===== src/rtl/down_counter.sv =====
// ============================================================================
// Module      : down_counter
// Description : Loadable down-counter with expiry tick, one-shot or periodic
//               auto-reload operation.
// Revision    : 1.0 - initial release
// ============================================================================
`default_nettype none

module down_counter #(
    parameter int MAX_COUNTER_VALUE = 160,
    parameter int AUTO_RELOAD       = 0,
    localparam int W                = $clog2(MAX_COUNTER_VALUE + 1)
) (
    input  logic         clock_i,
    input  logic         reset_i,
    input  logic         load_i,
    input  logic [W-1:0] load_value_i,
    input  logic         enable_i,
    output logic [W-1:0] counter_val_o,
    output logic         busy_o,
    output logic         finished_o,
    output logic         tick_o
);

    typedef enum logic [1:0] {
        S_IDLE = 2'd0,
        S_RUN  = 2'd1,
        S_DONE = 2'd2
    } state_t;

    localparam logic [W:0]   c_max_ext = (W+1)'(MAX_COUNTER_VALUE);
    localparam logic [W-1:0] c_one     = W'(1);
    localparam logic [W-1:0] c_zero    = '0;

    state_t       r_state;
    state_t       w_state_nxt;
    logic [W-1:0] r_cnt;
    logic [W-1:0] w_cnt_nxt;
    logic [W-1:0] r_reload;
    logic [W-1:0] w_reload_nxt;
    logic         r_tick;
    logic         w_tick_nxt;
    logic [W:0]   w_load_ext;
    logic [W-1:0] w_load_sat;

    // One extra bit on the compare so no input value can alias below the limit.
    assign w_load_ext = {1'b0, load_value_i};
    assign w_load_sat = (w_load_ext > c_max_ext) ? c_max_ext[W-1:0] : load_value_i;

    always_ff @(posedge clock_i or negedge reset_i) begin
        if (!reset_i) begin
            r_state  <= S_IDLE;
            r_cnt    <= '0;
            r_reload <= '0;
            r_tick   <= 1'b0;
        end else begin
            r_state  <= w_state_nxt;
            r_cnt    <= w_cnt_nxt;
            r_reload <= w_reload_nxt;
            r_tick   <= w_tick_nxt;
        end
    end

    always_comb begin
        w_state_nxt  = r_state;
        w_cnt_nxt    = r_cnt;
        w_reload_nxt = r_reload;
        w_tick_nxt   = 1'b0;
        if (load_i) begin
            // A load pre-empts any expiry happening in the same cycle.
            w_cnt_nxt    = w_load_sat;
            w_reload_nxt = w_load_sat;
            if (w_load_sat == c_zero) begin
                w_state_nxt = S_DONE;
                w_tick_nxt  = 1'b1;
            end else begin
                w_state_nxt = S_RUN;
            end
        end else begin
            case (r_state)
                S_RUN: begin
                    if (enable_i) begin
                        if (r_cnt > c_one) begin
                            w_cnt_nxt = r_cnt - c_one;
                        end else begin
                            w_tick_nxt = 1'b1;
                            if (AUTO_RELOAD != 0) begin
                                w_cnt_nxt = r_reload;
                            end else begin
                                w_cnt_nxt   = c_zero;
                                w_state_nxt = S_DONE;
                            end
                        end
                    end
                end
                S_DONE: w_cnt_nxt = c_zero;
                default: w_state_nxt = r_state;
            endcase
        end
    end

    assign counter_val_o = r_cnt;
    assign busy_o        = (r_state == S_RUN);
    assign finished_o    = (r_state == S_DONE);
    assign tick_o        = r_tick;

endmodule

`default_nettype wire


===== config.mk =====
export PLATFORM = asap7
export DESIGN_NAME = down_counter
export DESIGN_NICKNAME = d
export VERILOG_FILES = /design/src/rtl/down_counter.sv
export SDC_FILE = /design/constraint.sdc
export NUM_CORES = 1
export LEC_CHECK = 0
export ABC_CLOCK_PERIOD_IN_PS = 200
export BUFFER_PORTS_ARGS = -buffer_cell BUFx3_ASAP7_75t_R
export CAP_MARGIN = 15
export CORE_UTILIZATION = 46
export CORNER = TC
export CTS_CLUSTER_DIAMETER = 15
export DETAILED_ROUTE_END_ITERATION = 16
export GPL_TIMING_DRIVEN = 0
export HOLD_SLACK_MARGIN = 2.0
export MAX_ROUTING_LAYER = M5
export PLACE_DENSITY_LB_ADDON = 0.08
export SLEW_MARGIN = 20
export SYNTH_ARGS = -nofsm -noshare
export SYNTH_HDL_FRONTEND = slang
export SYNTH_SLANG_ARGS = --single-unit

===== constraint.sdc =====
# times in ps, capacitances in fF
create_clock -name clock_i -period 200 [get_ports clock_i]
set_input_delay 20 -clock clock_i [delete_from_list [all_inputs] [get_ports clock_i]]
set_output_delay 20 -clock clock_i [all_outputs]
set_load 2 [all_outputs]

===== asap7_excerpts/config.mk =====
# Excerpt of asap7/config.mk
# The design's config.mk overrides what is set with ?=.
export DONT_USE_CELLS          = *x1p*_ASAP7* *xp*_ASAP7*
export DONT_USE_CELLS          += SDF* ICG*
export MIN_ROUTING_LAYER       ?= M2
export MIN_CLK_ROUTING_LAYER   ?= M4
export MAX_ROUTING_LAYER       ?= M7

===== asap7_excerpts/tech.lef =====
# Excerpt of asap7/lef/asap7_tech_1x_201209.lef
LAYER M2
  TYPE ROUTING ;
  DIRECTION HORIZONTAL ;
  WIDTH 0.018 ;
  PITCH 0.045 0.036 ;
END M2
LAYER M3
  TYPE ROUTING ;
  DIRECTION VERTICAL ;
  PITCH 0.036 ;
  WIDTH 0.018 ;
END M3
LAYER M4
  TYPE ROUTING ;
  DIRECTION HORIZONTAL ;
  PITCH 0.048 ;
  WIDTH 0.024 ;
END M4
LAYER M5
  TYPE ROUTING ;
  DIRECTION VERTICAL ;
  PITCH 0.048 ;
  WIDTH 0.024 ;
END M5
LAYER M6
  TYPE ROUTING ;
  DIRECTION HORIZONTAL ;
  PITCH 0.064 ;
  WIDTH 0.032 ;
END M6
LAYER M7
  TYPE ROUTING ;
  DIRECTION VERTICAL ;
  PITCH 0.064 ;
  WIDTH 0.032 ;
  TYPE ROUTING ;
  DIRECTION VERTICAL ;
END M7
# Excerpt of asap7/lef/asap7sc7p5t_28_R_1x_220121a.lef
SITE asap7sc7p5t
  CLASS CORE ;
  SIZE 0.054 BY 0.270 ;
END asap7sc7p5t

===== asap7_excerpts/setRC.tcl =====
# Excerpt of asap7/setRC.tcl
# Resistance in kohm and capacitance in fF, per um of wire. Final timing uses extracted values instead.
set_layer_rc -layer M2 -resistance 4.62311E-02 -capacitance 1.84542E-01
set_layer_rc -layer M3 -resistance 3.63251E-02 -capacitance 1.53955E-01
set_layer_rc -layer M4 -resistance 2.03083E-02 -capacitance 1.89434E-01
set_layer_rc -layer M5 -resistance 1.93005E-02 -capacitance 1.71593E-01
set_layer_rc -layer M6 -resistance 1.18619E-02 -capacitance 1.76146E-01
set_layer_rc -layer M7 -resistance 1.25311E-02 -capacitance 1.47030E-01
set_wire_rc -signal -resistance 3.23151E-02 -capacitance 1.73323E-01
set_wire_rc -clock -resistance 5.13971E-02 -capacitance 1.44549E-01

===== asap7_excerpts/cells.lib =====
/* Excerpt of the cell library that the flow read, with its values unchanged. Cells: for some kinds
   of gate, the type with the most total area after synthesis (run 1). It also covers part of the
   worst setup path after layout (run 1). Delay tables are given for some arcs of that path, cut to
   the rows and columns near its slews and loads. Of an arc's conditions, only those that set its
   delay on the path are kept. Further tables are examples, with their first few index points only.
   Units and nominal conditions, the same in each file, are given once. Everything else is left out.
   */
/* asap7/lib/NLDM/asap7sc7p5t_AO_RVT_TT_nldm_211120.lib.gz */
library (asap7sc7p5t_AO_RVT_TT_nldm_211120) {
  delay_model : table_lookup;
  capacitive_load_unit (1,ff);
  leakage_power_unit : "1pW";
  time_unit : "1ps";
  voltage_unit : "1V";
  input_threshold_pct_fall : 50;
  input_threshold_pct_rise : 50;
  nom_temperature : 25;
  nom_voltage : 0.7;
  output_threshold_pct_fall : 50;
  output_threshold_pct_rise : 50;
  slew_lower_threshold_pct_fall : 10;
  slew_lower_threshold_pct_rise : 10;
  slew_upper_threshold_pct_fall : 90;
  slew_upper_threshold_pct_rise : 90;
  operating_conditions (PVT_0P7V_25C) {
    process : 1;
    temperature : 25;
    voltage : 0.7;
  }
  lu_table_template (delay_template_7x7_x1) {
    variable_1 : input_net_transition;
    variable_2 : total_output_net_capacitance;
  }
  cell (AO221x2_ASAP7_75t_R) {
    area : 0.16038;
    pin (Y) {
      direction : output;
      function : "(A1 * A2) + (B1 * B2) + (C)";
      timing () {
        related_pin : "B2";
        timing_sense : positive_unate;
        timing_type : combinational;
        when : "(A1 * !A2 * B1 * !C)";
        cell_rise (delay_template_7x7_x1) {
          index_1 ("10, 20, 40");
          index_2 ("2.88, 5.76, 11.52");
          values ( \
            "33.4181, 40.4315, 52.7428", \
            "35.5726, 42.5885, 54.8946", \
            "40.0598, 47.0963, 59.4248" \
          );
        }
      }
    }
    pin (A1) {
      direction : input;
      capacitance : 0.47135;
      rise_capacitance : 0.464397;
      fall_capacitance : 0.47135;
    }
    pin (A2) {
      direction : input;
      capacitance : 0.437134;
      rise_capacitance : 0.435145;
      fall_capacitance : 0.437134;
    }
    pin (B1) {
      direction : input;
      capacitance : 0.517559;
      rise_capacitance : 0.51737;
      fall_capacitance : 0.517559;
    }
    pin (B2) {
      direction : input;
      capacitance : 0.484716;
      rise_capacitance : 0.484716;
      fall_capacitance : 0.479205;
    }
    pin (C) {
      direction : input;
      capacitance : 0.481283;
      rise_capacitance : 0.474707;
      fall_capacitance : 0.481283;
    }
  }
  cell (AO222x2_ASAP7_75t_R) {
    area : 0.17496;
    leakage_power () {
      value : 205.099;
    }
    pin (Y) {
      direction : output;
      function : "(A1 * A2) + (B1 * B2) + (C1 * C2)";
    }
    pin (A1) {
      direction : input;
      capacitance : 0.547959;
      rise_capacitance : 0.540763;
      fall_capacitance : 0.547959;
    }
    pin (A2) {
      direction : input;
      capacitance : 0.514666;
      rise_capacitance : 0.51466;
      fall_capacitance : 0.514666;
    }
    pin (B1) {
      direction : input;
      capacitance : 0.544398;
      rise_capacitance : 0.537763;
      fall_capacitance : 0.544398;
    }
    pin (B2) {
      direction : input;
      capacitance : 0.499046;
      rise_capacitance : 0.499046;
      fall_capacitance : 0.497786;
    }
    pin (C1) {
      direction : input;
      capacitance : 0.589144;
      rise_capacitance : 0.589144;
      fall_capacitance : 0.588244;
    }
    pin (C2) {
      direction : input;
      capacitance : 0.545787;
      rise_capacitance : 0.545787;
      fall_capacitance : 0.538596;
    }
  }
}
/* asap7/lib/NLDM/asap7sc7p5t_INVBUF_RVT_TT_nldm_220122.lib.gz */
library (asap7sc7p5t_INVBUF_RVT_TT_nldm_211120) {
  cell (INVx1_ASAP7_75t_R) {
    area : 0.04374;
    leakage_power () {
      value : 51.1588;
    }
    pin (Y) {
      direction : output;
      function : "!A";
    }
    pin (A) {
      direction : input;
      capacitance : 0.619928;
      rise_capacitance : 0.619928;
      fall_capacitance : 0.619647;
    }
  }
}
/* asap7/lib/NLDM/asap7sc7p5t_OA_RVT_TT_nldm_211120.lib.gz */
library (asap7sc7p5t_OA_RVT_TT_nldm_211120) {
  lu_table_template (delay_template_7x7_x1) {
    variable_1 : input_net_transition;
    variable_2 : total_output_net_capacitance;
  }
  cell (OAI22x1_ASAP7_75t_R) {
    area : 0.1458;
    leakage_power () {
      value : 175.944;
    }
    pin (Y) {
      direction : output;
      function : "(!A1 * !A2) + (!B1 * !B2)";
      timing () {
        related_pin : "B2";
        timing_sense : negative_unate;
        timing_type : combinational;
        when : "(A1 * !A2 * !B1)";
        cell_fall (delay_template_7x7_x1) {
          index_1 ("20, 40");
          index_2 ("0.72, 1.44");
          values ( \
            "12.4964, 14.8902", \
            "15.4825, 18.2602" \
          );
        }
      }
    }
    pin (A1) {
      direction : input;
      capacitance : 1.07027;
      rise_capacitance : 1.05422;
      fall_capacitance : 1.07027;
    }
    pin (A2) {
      direction : input;
      capacitance : 1.2082;
      rise_capacitance : 1.2082;
      fall_capacitance : 1.20629;
    }
    pin (B1) {
      direction : input;
      capacitance : 0.978748;
      rise_capacitance : 0.977069;
      fall_capacitance : 0.978748;
    }
    pin (B2) {
      direction : input;
      capacitance : 1.12179;
      rise_capacitance : 1.12179;
      fall_capacitance : 1.1063;
    }
  }
}
/* asap7/lib/NLDM/asap7sc7p5t_SEQ_RVT_TT_nldm_220123.lib */
library (asap7sc7p5t_SEQ_RVT_TT_nldm_220123) {
  lu_table_template (delay_template_7x7) {
    variable_1 : input_net_transition;
    variable_2 : total_output_net_capacitance;
  }
  power_lut_template (passive_power_template_7x1) {
    variable_1 : input_transition_time;
  }
  cell (DFFASRHQNx1_ASAP7_75t_R) {
    area : 0.37908;
    leakage_power () {
      value : 288.555;
    }
    pin (QN) {
      direction : output;
      function : "IQN";
      timing () {
        related_pin : "CLK";
        timing_sense : non_unate;
        timing_type : rising_edge;
        cell_rise (delay_template_7x7) {
          index_1 ("20, 40, 80");
          index_2 ("1.44, 2.88, 5.76");
          values ( \
            "61.5683, 70.0939, 84.197", \
            "67.1315, 75.668, 89.7751", \
            "75.034, 83.5705, 97.6775" \
          );
        }
      }
    }
    pin (CLK) {
      direction : input;
      capacitance : 0.462899;
      rise_capacitance : 0.462899;
      fall_capacitance : 0.461096;
      internal_power () {
        when : "(!D * !RESETN * !SETN * !QN)";
        rise_power (passive_power_template_7x1) {
          index_1 ("5, 10");
          values ( \
            "0.267014, 0.264108" \
          );
        }
      }
    }
    pin (D) {
      direction : input;
      capacitance : 0.561679;
      rise_capacitance : 0.561679;
      fall_capacitance : 0.558755;
    }
    pin (RESETN) {
      direction : input;
      capacitance : 0.73979;
      rise_capacitance : 0.73979;
      fall_capacitance : 0.737324;
    }
    pin (SETN) {
      direction : input;
      capacitance : 1.07945;
      rise_capacitance : 1.07724;
      fall_capacitance : 1.07945;
    }
    ff (IQN,IQNN) {
      clear : "!SETN";
      clocked_on : "CLK";
      next_state : "!D";
      preset : "!RESETN";
    }
  }
}
/* asap7/lib/NLDM/asap7sc7p5t_SIMPLE_RVT_TT_nldm_211120.lib.gz */
library (asap7sc7p5t_SIMPLE_RVT_TT_nldm_211120) {
  lu_table_template (delay_template_7x7_x1) {
    variable_1 : input_net_transition;
    variable_2 : total_output_net_capacitance;
  }
  cell (AND3x1_ASAP7_75t_R) {
    area : 0.08748;
    leakage_power () {
      value : 100.76;
    }
    pin (Y) {
      direction : output;
      function : "(A * B * C)";
    }
    pin (A) {
      direction : input;
      capacitance : 0.589755;
      rise_capacitance : 0.589102;
      fall_capacitance : 0.589755;
    }
    pin (B) {
      direction : input;
      capacitance : 0.553015;
      rise_capacitance : 0.553015;
      fall_capacitance : 0.541101;
    }
    pin (C) {
      direction : input;
      capacitance : 0.55229;
      rise_capacitance : 0.55229;
      fall_capacitance : 0.539277;
    }
  }
  cell (AND4x2_ASAP7_75t_R) {
    area : 0.11664;
    pin (Y) {
      direction : output;
      function : "(A * B * C * D)";
      timing () {
        related_pin : "C";
        timing_sense : positive_unate;
        timing_type : combinational;
        cell_rise (delay_template_7x7_x1) {
          index_1 ("40, 80");
          index_2 ("1.44, 2.88");
          values ( \
            "41.8059, 46.535", \
            "47.6268, 52.4955" \
          );
        }
      }
    }
    pin (A) {
      direction : input;
      capacitance : 0.594102;
      rise_capacitance : 0.593134;
      fall_capacitance : 0.594102;
    }
    pin (B) {
      direction : input;
      capacitance : 0.551155;
      rise_capacitance : 0.551155;
      fall_capacitance : 0.540222;
    }
    pin (C) {
      direction : input;
      capacitance : 0.548683;
      rise_capacitance : 0.548683;
      fall_capacitance : 0.536434;
    }
    pin (D) {
      direction : input;
      capacitance : 0.565816;
      rise_capacitance : 0.565816;
      fall_capacitance : 0.553128;
    }
  }
}

; ---- Use of the excerpt's cells after synthesis (run 1)
[synth_cell_usage]
columns = lib_cell, count, total_area_um2
row1 = DFFASRHQNx1, 11, 4.170
row2 = OAI22x1, 4, 0.583
row3 = INVx1, 13, 0.569
row4 = AND3x1, 6, 0.525
row5 = AO222x2, 3, 0.525
row6 = AND4x2, 2, 0.233
row7 = types not in the excerpt (17), 38, 3.907
row8 = total, 77, 10.512

; ---- Cell delays on the worst setup path of the routed design (run 1)
; Extracted parasitics: loads include the wires, and delays are computed at the effective capacitance, not at the whole load.
[layout_launch]
path_kind = reg-to-reg
launch_clock_arrival_ps = 40.9
[layout_path_arcs]
columns = lib_cell, pins, edge_in_out, input_wire_delay_ps, input_transition_ps, load_fF, cell_delay_ps
row1 = DFFASRHQNx1, CLK to QN, rise to rise, 0.0, 21.8, 3.04, 71.2
row2 = AND4x2, C to Y, rise to rise, 0.3, 41.2, 2.80, 46.3
row3 = AO221x2, B2 to Y, rise to rise, 0.3, 23.2, 4.62, 40.2
row4 = OAI22x1, B2 to Y, rise to fall, 0.6, 29.9, 0.62, 13.6
row5 = AO222x2, A1 to Y, fall to fall, 0.0, 14.0, 0.70, 42.2
[layout_path_end]
arrival_ps = 255.8
required_ps = 236.3
setup_slack_ps = -19.5

==> metrics.cfg, run 1 <==
[final_layout]
syn2layout_area_growth_pct=46.47
final_nets=139
num_antenna_cells=0
nFillCells=139
final_layout_size_suffix_gt1_share_pct=50.00
stdcell_count=160
postLayoutCoreUtil_pct=70.59

[timing]
fin_skew_ps=2.626
worst_slew_pin_slew_ps=51.97
fmax_mhz=4556
worst_slack_ps=-19.49
setup_violations=7
finalMaxSlewViolations=0
rsz0062_at_grt=true
finalHoldViolations=0
slew_headroom_pct=83.76
fin_crit_sh_pct=109.7
layout_min_cycle_time_ps=219.5

[floorplan]
core.rowCount=17
io_pins=23
die_w_um=6.780
core_um2=21.81
dieArea_um2=45.97
initial_utilization_pct=48.19
die_y_um=6.780

[worst_setup_path]
critPathKind=reg2reg
cpMaxStageDelayCell=DFFASRHQNx1
crit_family=compound AO/OA/AOI/OAI gates
worstPathMaxFanout=4
required_ps=236
startpoint_type=flop
crit_buf_inv=0
worstPathCellList=AND4x2, AO221x2, OAI22x1, AO222x2
endpoint_kind=flop
cp.depth=4
cp.arrival_ps=256
ff2ff_path_depth=4
slowest_delay_ps=71

[pwr]
p_total_mw=0.2137
p_leak_nw=11.17
vdd_ir_drop_max_v=0.005896
pwr_density_cell_nw_per_um2=13880

[cts]
cts_sinks=11
htreeDepth=1
cts_buffers=3
cts_buffer_depth=2
cts_tree=done
clk_latency_ps=41
ctsRootBufferMaster=BUFx2
clkSlewWorstSetupHoldPaths_ps=22

[synthesis]
synth_top_cell_by_area=DFFASRHQNx1
synth_flop_cell=DFFASRHQNx1
synth_warnings=1
synth_seq_area_share_pct=39.67
synth.top_cells.by_count=13 x INVx1, 11 x DFFASRHQNx1, 6 x AND3x1, 5 x AND2x2
synth_top_area_share_pct=39.67
synth_area_leaders=DFFASRHQNx1 40%, OAI22x1 5.5%, INVx1 5.4%, AND3x1 5.0%, AO222x2 5.0%
yosysUniqueCellTypes=23
synthCells=77
ys_ff_latch=11
yosysMostFrequentCell=INVx1
syn-cell-area_um2=10.51
synthArstFlopShare_pct=100.0
synth.avg_cell_area_um2=0.1365

[min_path]
whs_path_depth=2
hold_class=in2reg

[global_routing]
grt_pass1_vias=875
track_usage_pct=9.083
grt_max_degree=12
grt_pass1_wl_um=384
grt_overflow=0

[route]
drc=0
routed_wl_um=250
dr.pass1.iters=2
drtIter0Drc=7
via_count=979
wl_per_cell_um=1.563
vias_per_cell=6.119
ant_nets=0

[status]
violations=setup timing
status=finished, violations left

[placement]
routabilityCongestion=0.5557
io_buffers=22
dpl.hpwl_um=179.7
placedCellCount=143

[flow_run]
cap_violations=0

==> path summary, 6_finish.rpt <==
path	start	endpoint	slack (ps)
setup / recovery	counter_val_o[2]	counter_val_o[4]	-19
hold / removal	load_value_i[0]	counter_val_o[0]	2
setup reg to reg	counter_val_o[2]	counter_val_o[4]	-19
hold reg to reg	counter_val_o[6]	counter_val_o[6]	76
max in group asynchronous	reset_i	counter_val_o[1]	177
min in group asynchronous	reset_i	counter_val_o[7]	5
==> sequential cells by signal, indices dropped and copies added (netlist names) <==
signal and flops:
counter_val_o 8, r_state 2, tick_o 1
==> power by group <==
part,internal (mW),leakage [nW],switching (mW)
clock network,0.0203,0.273,0.0233
logic,0.0533,9.05,0.0465
registers,0.0618,1.85,0.00843
total,0.135,11.2,0.0783
==> cell usage in the layout, fill, tap and decap left out <==
cell type    synthesis  layout
OR2x2                1       1
AND2x2               5       5
OR3x1                2       2
NOR2x1               2       2
AO221x2              0       1
AND3x4               0       1
OA21x2               4       4
NAND2x1              3       3
AO22x1               2       2
AND3x2               0       1
TIEHIx1              1      11
BUFx3                1      32
AO222x2              3       3
INVx2                1       2
BUFx6f               2       2
OAI22x1              4       4
AO32x1               3       3
INVx1               13      12
AND3x1               6       4
OA211x2              1       1
OR4x1                1       1
DFFASRHQNx1         11      11
AO221x1              3       2
AO21x1               3       3
AND4x2               2       2
BUFx2                0       8
AOI21x1              3       3
==> through the flow <==
| stage | area [µm²] | hold slack, ps | setup WS, ps | TNS [ps] |
|---|---|---|---|---|
| global placement | 14.00 | 19.18 | -23.85 | -146.0 |
| floorplan | 11.08 | -1.163 | -15.96 | -70.80 |
| global route | 15.40 | 2.585 | -20.65 | -131.9 |
| detailed placement | 14.00 | 19.27 | -24.66 | -149.5 |
| finish | 15.40 | 2.357 | -19.49 | -90.29 |
| CTS | 14.94 | 2.716 | -21.78 | -100.6 |
==> final cells by class <==
class                           instances  area [µm²]  share of cell area, %
Clock buffer                            4      0.2916                  1.894
Multi-Input combinational cell         48       5.438                  35.32
Sequential cell                        11       4.170                  27.08
Buffer                                  2      0.2333                  1.515
Tap cell                               34      0.9914                  6.439
Inverter                               14      0.6415                  4.167
Tie cell                               11      0.4811                  3.125
Timing Repair Buffer                   36       3.149                  20.45
==> what timing repair did <==
item                                    4_1_cts  5_1_grt
resized for setup                             1        2
hold buffers                                  4        0
hold endpoints to repair                     12        0
pin swaps                                     8        6
setup buffers                                 4        6
endpoints found under the setup margin       10       11
==> logic make-up (layout without fill, tap and decap cells) <==
kind of cell           after synthesis  after routing  share of synthesized area, %
buffers and inverters               17             56                         9.570
AOI/OAI and AO/OA                   26             26                         31.35
DFF                                 11             11                         39.67
other                                1             11                        0.4161
and+or+nand+nor                     22             22                         19.00
==> metal layers <==
metal  global-route usage, %  part of all wire (%)  vias up  wire length (µm)
M6                         -                     0        0                 0
M7                         -                     0        -                 0
M5                     4.039                   5.6        0                14
M3                     14.36                    52       65               131
M4                     1.540                   7.2       18                18
M2                     14.14                    34      529                86
M1                         -                     -      367                 -
Power figures use the tool's default switching activity.
==> run 2, diff against run 1 <==
Settings changed: CORE_UTILIZATION 46 to 35.
==> metrics.cfg, run 2 (synthesis gave the netlist of run 1 again) <==
[status]
status=finished, violations left
violations=setup timing

[route]
drc=0
wl_m4_um=16
wl_per_cell_um=1.539
vias_per_cell=5.611
drt-m2-wl_um=104
via_count=937
wl_m3_um=125
routed_wl_um=257
ant_nets=0
dr.pass1.iters=3
drtIter0Drc=29

[worst_setup_path]
critPathKind=reg2reg
crit_family=compound AO/OA/AOI/OAI gates
r2r-start=counter_val_o[1]
r2r_setup_slack_ps=-24
worstPathCellList=AND4x2, AO221x1, BUFx6f, OAI22x1, AO222x2
required_ps=236
crit_buf_inv=1
startpoint_type=flop
cpMaxStageDelayCell=DFFASRHQNx1
worstPathMaxFanout=4
ff2ff_path_depth=5
slowest_delay_ps=70
endpoint_kind=flop
cp.arrival_ps=260
r2r-end=counter_val_o[4]

[global_routing]
grt_overflow=0
track_usage_pct=7.635
grt_pass1_vias=914
grt_pass1_wl_um=416
grt_max_degree=12

[placement]
place_ws_ps=-24.55
dpl.hpwl_um=196.8
io_buffers=22
routabilityCongestion=0.5173

[floorplan]
die_w_um=7.480
die_y_um=7.480
core.rowCount=20
core_um2=29.45
io_pins=23
dieArea_um2=55.95
initial_utilization_pct=35.69

[timing]
layout_min_cycle_time_ps=224.1
rsz0062_at_grt=true
fmax_mhz=4462
setup_violations=7
fin_crit_sh_pct=112.1
fin_setup_tns_ps=-113.2
fin_skew_ps=2.311
worst_slew_pin_slew_ps=50.49
worst_slack_ps=-24.13
finalMaxSlewViolations=0
finalHoldViolations=0
slew_headroom_pct=84.22

[final_layout]
postLayoutCoreUtil_pct=53.02
final_common_cell=BUFx3
final_nets=140
final_cell_mix=31 x BUFx3, 12 x INVx1, 11 x DFFASRHQNx1, 11 x TIEHIx1, 10 x BUFx2
final_layout_size_suffix_gt1_share_pct=49.61
syn2layout_area_growth_pct=48.55
nFillCells=182
largest_reg_flops=8
num_antenna_cells=0

[pwr]
p_leak_nw=11.11
pwr_density_cell_nw_per_um2=13550
p_total_mw=0.2116
vdd_ir_drop_max_v=0.005786

[flow_run]
cap_violations=0

[min_path]
hold_class=in2async

[cts]
cts_tree=done
clkSlewWorstSetupHoldPaths_ps=22
clk_latency_ps=41
cts_sinks=11
cts_buffer_depth=2
htreeDepth=1
ctsRootBufferMaster=BUFx2
cts_buffers=3

run 2: report_power, final:
part | switching [mW] | internal [mW]
Sequential | 0.00875 | 0.0618
Combinational | 0.0452 | 0.0525
Clock | 0.0230 | 0.0203
Total | 0.0770 | 0.135
run 2: timing repair:
item / 4_1_cts / 5_1_grt
setup endpoints to repair: 10 / 12
pin swaps: 7 / 4
setup buffers: 6 / 2
endpoints found under the hold margin: 12 / 2
hold buffers: 4 / 2
resized for setup: 0 / 1
run 2: through the flow:
step                hold slack, ps  area (µm²)  cells
floorplan                   -1.163       11.08     87
global placement             19.42       14.17    149
detailed placement           19.59       14.17    149
CTS                          2.098       15.28    163
global route                 2.935       15.62    167
finish                       5.517       15.62    167
run 2: area by class of cell:
type / instances / area, µm² / area share [%]
plain buffers: 3 / 0.3791 / 2.428
clock buffers: 4 / 0.2916 / 1.867
inverters: 14 / 0.6415 / 4.108
multi-input cells: 48 / 5.424 / 34.73
flip-flops and latches: 11 / 4.170 / 26.70
well taps: 40 / 1.166 / 7.470
tie cells: 11 / 0.4811 / 3.081
repair buffers: 36 / 3.062 / 19.61
run 2: per-layer routing:
metal  vias up  share of wire (%)  GRT usage (%)
M4          15                6.2          1.885
M1         369                  -              -
M5           0                3.9          2.444
M6           0                  0              -
M2         508                 40          12.85
M7           -                  0              -
M3          45                 49          11.50
run 2: how the worst max path moves through the flow:
stage / startpoint / endpoint / slack, ps / cells past startpoint
finish: counter_val_o[1] / counter_val_o[4] / -24 / 5
global route: counter_val_o[1] / counter_val_o[4] / -28 / 5
CTS: counter_val_o[1] / counter_val_o[4] / -23 / 5
detailed placement: counter_val_o[1] / counter_val_o[4] / -25 / 5
global placement: counter_val_o[1] / counter_val_o[4] / -24 / 5
floorplan: counter_val_o[1] / counter_val_o[4] / -16 / 5
run 2: worst register-to-register path: cells and delay by family, from the launching register on:
family | cells | stage delay (ps)
compound gates | 3 | 83
flops | 1 | 70
buf+inv | 1 | 20
simple gates | 1 | 46
